File: src/rtl/lock_access_controller.sv
// Keypad door lock sequencer: edge-detects keys, buffers a 4-digit entry, checks it, and times unlock/lockout.
// Latency: a switch sampled high at one edge is acted on (state and display) at the following edge.
// Backpressure: none; events that arrive in states that do not use them are dropped.
module lock_access_controller #(
  parameter logic [15:0] CODE_DEFAULT   = 16'h2601,
  parameter int          MAX_FAIL       = 3,
  parameter int          UNLOCK_CYCLES  = 50000000,
  parameter int          LOCKOUT_CYCLES = 500000000
) (
  input  logic       clk,
  input  logic       rst,
  input  logic [9:0] key,
  input  logic       enter,
  input  logic       clear,
  input  logic       prog,
  output logic       unlock,
  output logic       locked_out,
  output logic [3:0] fail_cnt,
  output logic [6:0] h1,
  output logic [6:0] h2,
  output logic [6:0] h3,
  output logic [6:0] h4
);

  localparam int TMAX = (UNLOCK_CYCLES > LOCKOUT_CYCLES) ? UNLOCK_CYCLES : LOCKOUT_CYCLES;
  localparam int TW   = (TMAX > 1) ? $clog2(TMAX) : 1;

  localparam logic [6:0] SEG_DASH  = 7'b1111110;
  localparam logic [6:0] SEG_BLANK = 7'b1111111;

  typedef enum logic [2:0] {IDLE, ENTRY, CHECK, OPEN, PROGRAM, LOCKOUT} state_t;

  state_t          state, state_n;
  logic [15:0]     buffer, buffer_n, code, code_n;
  logic [2:0]      count, count_n;
  logic [3:0]      fail_n, fail_inc;
  logic [TW-1:0]   timer, timer_n;
  logic [3:0][6:0] disp, disp_n;
  logic [9:0]      key_q, key_qq, key_ev;
  logic            enter_q, enter_qq, clear_q, clear_qq, prog_q, prog_qq;
  logic            enter_ev, clear_ev, prog_ev, dig_vld;
  logic [3:0]      dig;
  logic [15:0]     appended;

  function automatic logic [6:0] seg7(input logic [3:0] d);
    case (d)
      4'd0: seg7 = 7'b0000001;
      4'd1: seg7 = 7'b1001111;
      4'd2: seg7 = 7'b0010010;
      4'd3: seg7 = 7'b0000110;
      4'd4: seg7 = 7'b1001100;
      4'd5: seg7 = 7'b0100100;
      4'd6: seg7 = 7'b0100000;
      4'd7: seg7 = 7'b0001111;
      4'd8: seg7 = 7'b0000000;
      4'd9: seg7 = 7'b0000100;
      default: seg7 = SEG_BLANK;
    endcase
  endfunction

  // Two-stage input sampling; the second stage is the edge-detect reference.
  always_ff @(posedge clk) begin
    if (rst) begin
      key_q <= '0; key_qq <= '0;
      enter_q <= 1'b0; enter_qq <= 1'b0;
      clear_q <= 1'b0; clear_qq <= 1'b0;
      prog_q  <= 1'b0; prog_qq  <= 1'b0;
    end else begin
      key_q <= key;     key_qq <= key_q;
      enter_q <= enter; enter_qq <= enter_q;
      clear_q <= clear; clear_qq <= clear_q;
      prog_q  <= prog;  prog_qq  <= prog_q;
    end
  end

  // Rising-edge events; a digit counts only when exactly one key rose.
  always_comb begin
    key_ev   = key_q & ~key_qq;
    enter_ev = enter_q & ~enter_qq;
    clear_ev = clear_q & ~clear_qq;
    prog_ev  = prog_q & ~prog_qq;
    dig_vld  = (key_ev != 10'd0) && ((key_ev & (key_ev - 10'd1)) == 10'd0);
    dig      = 4'd0;
    for (int i = 0; i < 10; i++) begin
      if (key_ev[i]) dig = 4'(i);
    end
    appended = buffer | ({dig, 12'h000} >> {count, 2'b00});
    fail_inc = (fail_cnt == 4'(MAX_FAIL)) ? fail_cnt : fail_cnt + 4'd1;
  end

  // Next-state logic: clear beats enter beats digit.
  always_comb begin
    state_n  = state;
    buffer_n = buffer;
    count_n  = count;
    code_n   = code;
    fail_n   = fail_cnt;
    timer_n  = timer;
    case (state)
      IDLE: begin
        if (!clear_ev && !enter_ev && dig_vld) begin
          buffer_n = {dig, 12'h000};
          count_n  = 3'd1;
          state_n  = ENTRY;
        end
      end
      ENTRY: begin
        if (clear_ev) begin
          buffer_n = '0;
          count_n  = '0;
          state_n  = IDLE;
        end else if (enter_ev) begin
          state_n = CHECK;
        end else if (dig_vld && count < 3'd4) begin
          buffer_n = appended;
          count_n  = count + 3'd1;
        end
      end
      CHECK: begin
        buffer_n = '0;
        count_n  = '0;
        if (count == 3'd4 && buffer == code) begin
          fail_n  = '0;
          timer_n = TW'(UNLOCK_CYCLES - 1);
          state_n = OPEN;
        end else begin
          fail_n = fail_inc;
          if (fail_inc == 4'(MAX_FAIL)) begin
            timer_n = TW'(LOCKOUT_CYCLES - 1);
            state_n = LOCKOUT;
          end else begin
            state_n = IDLE;
          end
        end
      end
      OPEN: begin
        if (timer == '0) begin
          state_n = IDLE;
        end else begin
          timer_n = timer - 1'b1;
          if (prog_ev) state_n = PROGRAM;
        end
      end
      PROGRAM: begin
        if (clear_ev) begin
          buffer_n = '0;
          count_n  = '0;
        end else if (enter_ev) begin
          if (count == 3'd4) code_n = buffer;
          buffer_n = '0;
          count_n  = '0;
          state_n  = IDLE;
        end else if (dig_vld && count < 3'd4) begin
          buffer_n = appended;
          count_n  = count + 3'd1;
        end
      end
      LOCKOUT: begin
        if (timer == '0) begin
          fail_n  = '0;
          state_n = IDLE;
        end else begin
          timer_n = timer - 1'b1;
        end
      end
      default: state_n = IDLE;
    endcase
  end

  // Display image for the state being entered; CHECK keeps whatever was shown.
  always_comb begin
    disp_n = disp;
    case (state_n)
      IDLE, ENTRY, PROGRAM: begin
        for (int i = 0; i < 4; i++) begin
          if (3'(i) < count_n) disp_n[i] = seg7(buffer_n[15 - 4*i -: 4]);
          else                 disp_n[i] = (state_n == PROGRAM) ? SEG_BLANK : SEG_DASH;
        end
      end
      OPEN:    disp_n = {7'b1101010, 7'b0110000, 7'b0011000, 7'b0000001};
      LOCKOUT: disp_n = {7'b1110001, 7'b1001111, 7'b0001000, 7'b0111000};
      default: disp_n = disp;
    endcase
  end

  // State, datapath and registered outputs.
  always_ff @(posedge clk) begin
    if (rst) begin
      state      <= IDLE;
      buffer     <= '0;
      count      <= '0;
      code       <= CODE_DEFAULT;
      fail_cnt   <= '0;
      timer      <= '0;
      unlock     <= 1'b0;
      locked_out <= 1'b0;
      disp       <= {4{SEG_DASH}};
    end else begin
      state      <= state_n;
      buffer     <= buffer_n;
      count      <= count_n;
      code       <= code_n;
      fail_cnt   <= fail_n;
      timer      <= timer_n;
      unlock     <= (state_n == OPEN);
      locked_out <= (state_n == LOCKOUT);
      disp       <= disp_n;
    end
  end

  assign h1 = disp[0];
  assign h2 = disp[1];
  assign h3 = disp[2];
  assign h4 = disp[3];

endmodule

File: config.mk
export PLATFORM = asap7
export DESIGN_NAME = lock_access_controller
export DESIGN_NICKNAME = d
export VERILOG_FILES = /design/src/rtl/lock_access_controller.sv
export SDC_FILE = /design/constraint.sdc
export NUM_CORES = 1
export LEC_CHECK = 0
export ABC_AREA = 1
export BUFFER_PORTS_ARGS = -buffer_cell BUFx4_ASAP7_75t_R
export CAP_MARGIN = 30
export CORE_MARGIN = 2.5
export CORE_UTILIZATION = 62
export CORNER = TC
export DETAILED_ROUTE_END_ITERATION = 8
export PLACE_DENSITY = 0.83
export SKIP_LAST_GASP = 1
export SYNTH_ARGS = -nofsm -noshare
export SYNTH_HDL_FRONTEND = slang
export SYNTH_SLANG_ARGS = --single-unit
File: constraint.sdc
# times in ps, capacitances in fF
create_clock -name clk -period 540 [get_ports clk]
set_input_delay 27 -clock clk [delete_from_list [all_inputs] [get_ports clk]]
set_output_delay 27 -clock clk [all_outputs]
set_load 10 [all_outputs]
==> results of run 1 <==
cells by family (layout without fill, tap and decap cells):
logic type | count (synthesis) | in the layout | synth area share
simple gates | 368 | 368 | 0.319
compound gates | 253 | 253 | 0.242
buf+inv | 190 | 278 | 0.0832
flops | 127 | 127 | 0.319
xor+xnor | 26 | 26 | 0.0359
fa+ha+maj | 1 | 1 | 0.00113
worst register-to-register path: cells and delay by family (launching register included):
kind | cells | stage delay (ps)
compound gates | 5 | 200
buf+inv | 3 | 90
flops | 1 | 65
simple gates | 4 | 113
through the flow:
step / power [uW] / instance area (sq um)
2_1_floorplan: 400 / 116
3_3_place_gp: 416 / 122
3_5_place_dp: 417 / 122
4_1_cts: 699 / 129
5_1_grt: 716 / 130
6_report: 700 / 130
power groups by stage:
stage               clock network, uW  logic [uW]  registers (uW)
floorplan                           0        98.2             302
global placement                    0         112             303
detailed placement                  0         113             304
CTS                               288         117             295
global route                      299         123             295
finish                            287         118             295
what timing repair did:
item | in CTS | in global routing
setup endpoints to repair | 0 | 0
endpoints found under the hold margin | 13 | 7
hold buffers | 26 | 7
setup buffers | 0 | 0
routing by layer:
layer / vias up / global-route usage
M7: - / 0
M6: 0 / 0
M5: 2 / 0.0175
M4: 45 / 0.0328
M3: 450 / 0.168
M2: 4394 / 0.178
M1: 3277 / -
state kept, by name (all words and copies together) (netlist names):
register,count
h4,7
enter_q,1
fail_cnt,4
h3,7
key_q,10
unlock,1
timer,29
code,16
key_qq,10
buffer,16
count,3
prog_qq,1
state,3
clear_q,1
prog_q,1
h1,7
enter_qq,1
clear_qq,1
locked_out,1
h2,7
cell usage in the layout, fill, tap and decap left out, types with 6 or more instances in the layout:
cell type / instances
BUFx2: 33
OR3x1: 13
NOR3x1: 8
DFFHQNx1: 127
AND3x1: 33
NAND3x1: 17
AO21x1: 57
BUFx3: 7
INVx1: 142
INVx2: 14
BUFx4: 49
AOI22x1: 8
BUFx10: 17
AOI21x1: 59
OAI21x1: 55
XNOR2x2: 12
OA211x2: 22
NAND2x1: 109
NOR2x2: 16
AND2x2: 48
AND4x1: 6
NAND2x2: 15
NOR2x1: 86
XOR2x2: 14
OA21x2: 35
final cells by class:
cell class | count | area, sq um | area share
inverter | 157 | 7.10 | 0.0548
clock inverter | 13 | 1.50 | 0.0116
multi-input combinational | 648 | 69.4 | 0.535
clock buffer | 19 | 3.69 | 0.0285
timing repair buffer | 89 | 8.06 | 0.0622
sequential | 127 | 37.0 | 0.286
tap | 98 | 2.86 | 0.0220
how the worst max path moves through the flow:
stage | endpoint | slack [ps] | depth (start not counted)
2_1_floorplan | h1[3]$_SDFFE_PP1P_ | 107 | 15
3_3_place_gp | h1[3]$_SDFFE_PP1P_ | 75 | 15
3_5_place_dp | h1[3]$_SDFFE_PP1P_ | 67 | 12
4_1_cts | h1[3]$_SDFFE_PP1P_ | 61 | 12
5_1_grt | h1[3]$_SDFFE_PP1P_ | 36 | 15
6_report | h1[3]$_SDFFE_PP1P_ | 56 | 12
==> flow_summary_export.csv, run 1 <==
group,metric,value,unit
logic_synthesis,yosysMostFrequentCell,"INVx1",
critical_path,slowest_delay,65,ps
clock_network,insertion_delay,85,ps
detailed_routing,ant_nets,0,
logic_synthesis,synthFlopType,"DFFHQNx1",
place,place_hpwl,1690,um
logic_synthesis,ys_types,41,
grt,grt.overflow.total,0,
status,status,"finished, final reports clean",
clock_network,cts_root_buffer,"BUFx4",
clock_network,clock_path_buffers,2,
timing,max_slew_margin,0.309,
timing,min_period,484,ps
detailed_routing,drc,0,
critical_path,crit_chain,"INVx1 > AND3x1 > INVx1 > AO21x1 > AO21x1 > INVx2 > NOR2x1 > OAI21x1 > NOR2x1 > OAI21x1 > OAI21x1 > NAND3x1",
logic_synthesis,yosys-top-cells-area,"DFFHQNx1 (32%), NAND2x1 (8.2%), NOR2x1 (6.5%)",
critical_path,path_max_fanout,8,
detailed_routing,drtIter0Drc,187,
grt,grt_max_degree,50,
logic_synthesis,ys_seq_area_frac,0.319,
logic_synthesis,synth.avg_cell_area,0.120,sq um
clock_network,path_clk_slew,16,ps
worst_hold_path,min_to,"prog_q$_SDFF_PP0_",
logic_synthesis,synth.ff_latch_count,127,
finish,final_util,0.720,
finish,nNetsFinal,1055,
grt,grt_pass1_vias,7530,
floorplan,rows,49,
critical_path,worstPathArrival,552,ps
place,place_ws,66.6,ps
critical_path,crit_path_top_delay_cell,"DFFHQNx1",
floorplan,core_region_area,180,sq um
timing,finalWorstSetupSlack,56.4,ps
pwr,swShare,0.309,
detailed_routing,routedWlPerCell,2.03,um
critical_path,required,608,ps
worst_hold_path,min_path_type,"in -> reg",
critical_path,cp-startpoint,"state[0]$_SDFF_PP0_",
timing,fin_skew,5.61,ps
detailed_routing,drtPass1Iterations,4,
logic_synthesis,yosysTopAreaCell,"DFFHQNx1",
pwr,power.switching,216,uW
detailed_routing,wirelength,2340,um
pwr,p_leak,0.132,uW
critical_path,cp-end-kind,"flip-flop",
timing,maxSlewViolCount,0,
clock_network,cts.repair.resized,0,
grt,grt_pass1_wl,3710,um
detailed_routing,wl_m3,1170,um
logic_synthesis,netlist_instances,965,
timing,fin_crit_sh,0.896,
place,dp.cells,1086,
timing,fmaxAchievable,2070,MHz
clock_network,cts_buffers,17,
critical_path,path_buf_inv,3,
timing,rsz0062_at_grt,"no",
critical_path,critPathLaunchType,"flip-flop",
critical_path,cp_common_cell,"OAI21x1",
timing,hold_slack,4.64,ps
grt,grt.total_usage,0.0818,
logic_synthesis,syn_nets,980,
place,place.gp.congestion,0.630,
critical_path,timing.rr.start,"state[0]$_SDFF_PP0_",
logic_synthesis,synth_top_area_frac,0.319,
pwr,cell_internal_pwr,483,uW
logic_synthesis,ys_warn_count,1,
pwr,combPwrFrac,0.168,
floorplan,chipHeight,18.7,um
finish,fillers,881,
pwr,pwr_density_cell,5400,nW/um^2
finish,diodes,0,
logic_synthesis,syn_area,116,sq um
timing,tightestPinTransition,221,ps
detailed_routing,vias_per_cell,7.10,
critical_path,worstSetupPathType,"reg -> reg",
clock_network,cts.sinks,127,
timing,finalSetupViolations,0,
critical_path,critPathTopFamily,"compound AO/OA/AOI/OAI gates",
floorplan,ioPinCount,49,
floorplan,die_x,18.7,um
floorplan,die-area,349,sq um
logic_synthesis,async_reset_ff_frac,0,
pwr,clkPwrFrac,0.410,
clock_network,cts_tree,"done",
critical_path,rr_worst_depth,12,
finish,drive_gt1_frac,0.294,
finish,area_growth,11.7,%
clock_network,htree_levels,4,
critical_path,r2r_slack,56,ps
detailed_routing,wl_m2,860,um
critical_path,timing.rr.end,"h1[3]$_SDFFE_PP1P_",
finish,finalNonFillerCells,1151,
place,io_buffers,48,
pwr,ir_drop,2320,uV
detailed_routing,dr_total_vias,8168,
timing,hold_viol_final,0,
timing,fin_tns_setup,0,ps
floorplan,start_util,0.645,
run,maxCapViolCount,0,
worst_hold_path,hp-start,"prog",
worst_hold_path,min_path_cells,4,
detailed_routing,m4_length,263,um
pwr,p_seq_frac,0.421,
logic_synthesis,synth_common_cells,"INVx1 (143), DFFHQNx1 (127), NAND2x1 (109)",
(Power assumes the default switching activity.)
==> run 2: changes to the inputs <==
- CORE_UTILIZATION: 62 -> 51
- PLACE_DENSITY: 0.83 -> 0.71
==> run 2 against run 1 <==
Core utilization fell by 13 points. Final cell count rose by 0.78%. Power rose by 3.8%. Maximum frequency fell by 2.1%. Critical path type unchanged. Critical endpoint unchanged. Largest power group is now the clock network.
==> flow_summary_export.csv, run 2 (synthesized netlist as in run 1, its figures left out) <==
group,metric,value,unit
place,place.gp.congestion,0.580,
place,io_buffers,48,
finish,diodes,0,
detailed_routing,drtPass1Iterations,4,
critical_path,rr_worst_depth,12,
grt,grt.total_usage,0.0712,
detailed_routing,wl_m2,909,um
grt,grt-busiest-layer,"M2",
pwr,pwr_density_cell,5570,nW/um^2
critical_path,critPathLaunchType,"flip-flop",
pwr,combPwrFrac,0.162,
worst_hold_path,min_path_cells,4,
finish,fillers,1170,
finish,largest_register,"timer",
detailed_routing,drtIter0Drc,167,
pwr,ir_drop,2280,uV
clock_network,cts_buffers,17,
timing,fin_crit_sh,0.915,
clock_network,clock_path_buffers,2,
finish,nNetsFinal,1052,
timing,finalSetupViolations,0,
grt,grt_util_m4,0.0247,
pwr,cell_internal_pwr,511,uW
critical_path,path_max_fanout,8,
timing,hold_viol_final,0,
detailed_routing,wirelength,2370,um
finish,area_growth,12.5,%
timing,fin_skew,6.11,ps
grt,grt_max_degree,50,
pwr,p_leak,0.133,uW
clock_network,cts.sinks,127,
detailed_routing,wl_m3,1220,um
floorplan,rows,55,
clock_network,cts_tree,"done",
critical_path,required,606,ps
floorplan,die-area,403,sq um
clock_network,cts_root_buffer,"BUFx4",
worst_hold_path,min_path_type,"in -> reg",
grt,use_m3,0.149,
timing,fmaxAchievable,2020,MHz
detailed_routing,drc,0,
detailed_routing,routedWlPerCell,2.04,um
run,maxCapViolCount,0,
finish,largest_reg_flops,29,
timing,fin_tns_setup,0,ps
detailed_routing,ant_nets,0,
timing,tightestPinTransition,219,ps
clock_network,cts_setup_buffers,0,
timing,finalWorstSetupSlack,46.0,ps
finish,final_util,0.585,
finish,layout_common_cells,"INVx1 (142), DFFHQNx1 (127), NAND2x1 (109), NOR2x1 (86), AOI21x1 (59)",
timing,hold_slack,4.18,ps
floorplan,chipHeight,20.1,um
grt,grt_use_m2,0.154,
finish,multi_input_area,69.4,sq um
pwr,swShare,0.297,
floorplan,die_x,20.1,um
timing,max_slew_margin,0.314,
grt,grt.overflow.total,0,
detailed_routing,dr_total_vias,7946,
clock_network,htree_levels,4,
finish,drive_gt1_frac,0.292,
finish,top_regs,"timer: 29 flops, buffer: 16 flops, code: 16 flops",
grt,grt_pass1_wl,3800,um
place,place_ws,56.5,ps
timing,maxSlewViolCount,0,
finish,layout_commonest_cell,"INVx1",
clock_network,insertion_delay,84,ps
timing,rsz0062_at_grt,"no",
finish,seq_area,37.0,sq um
detailed_routing,vias_per_cell,6.85,
pwr,p_seq_frac,0.405,
pwr,power.switching,216,uW
timing,min_period,494,ps
status,status,"finished, final reports clean",
grt,grt_pass1_vias,7539,
floorplan,start_util,0.521,
detailed_routing,m4_length,194,um
floorplan,core_region_area,223,sq um
place,place_hpwl,1810,um
floorplan,ioPinCount,49,
critical_path,cp-end-kind,"flip-flop",
critical_path,worstPathArrival,560,ps
pwr,power,726,uW
clock_network,path_clk_slew,17,ps
pwr,clkPwrFrac,0.433,
critical_path,worstSetupPathType,"reg -> reg",
==> run 2: worst max-delay path, stage by stage, from the launching register on <==
cell and delay [ps]:
DFFHQNx1 64, INVx1 23, AND3x1 36, INVx1 22, AO21x1 36, AO21x1 61
INVx2 47, NOR2x1 24, OAI21x1 41, NOR2x1 35, OAI21x1 40, OAI21x1 25
NAND3x1 17
==> run 2: worst paths after layout <==
kind | endpoint | start | slack [ps]
worst max register to register | h1[3]$_SDFFE_PP1P_ | state[0]$_SDFF_PP0_ | 46
worst max-delay path | h1[3]$_SDFFE_PP1P_ | state[0]$_SDFF_PP0_ | 46
worst min-delay path | key_q[4]$_SDFF_PP0_ | key[4] | 4
worst min register to register | code[10]$_SDFFE_PP1P_ | buffer[10]$_SDFF_PP0_ | 53
==> run 2: through the flow <==
| stage | area, sq um | cells |
|---|---|---|
| 2_1_floorplan | 116 | 965 |
| 3_3_place_gp | 122 | 1098 |
| 4_1_cts | 130 | 1156 |
| 3_5_place_dp | 122 | 1098 |
| 5_1_grt | 130 | 1160 |
| 6_report | 130 | 1160 |
==> run 2: area by class of cell <==
type | count | area share
clock buffers | 21 | 0.0336
clock inverters | 11 | 0.0120
repair buffers | 86 | 0.0601
multi-input cells | 648 | 0.532
inverters | 157 | 0.0544
well taps | 110 | 0.0246
flip-flops and latches | 127 | 0.284
==> run 2: per-layer routing <==
| metal | part of all wire | vias to the layer above |
|---|---|---|
| M7 | 0 | - |
| M3 | 0.51 | 315 |
| M1 | - | 3271 |
| M6 | 0 | 0 |
| M2 | 0.38 | 4316 |
| M5 | 0.021 | 0 |
| M4 | 0.082 | 44 |
==> run 2: timing repair <==
item	CTS	global route
resized for setup	0	0
setup endpoints to repair	0	0
endpoints found under the hold margin	13	4
hold buffers	26	4
==> run 2: power groups by stage <==
stage	Clock, uW	Sequential [uW]	Combinational, uW
finish	314	294	118
global route	326	294	123
floorplan	0	302	98.2
detailed placement	0	303	114
CTS	317	295	118
global placement	0	303	114
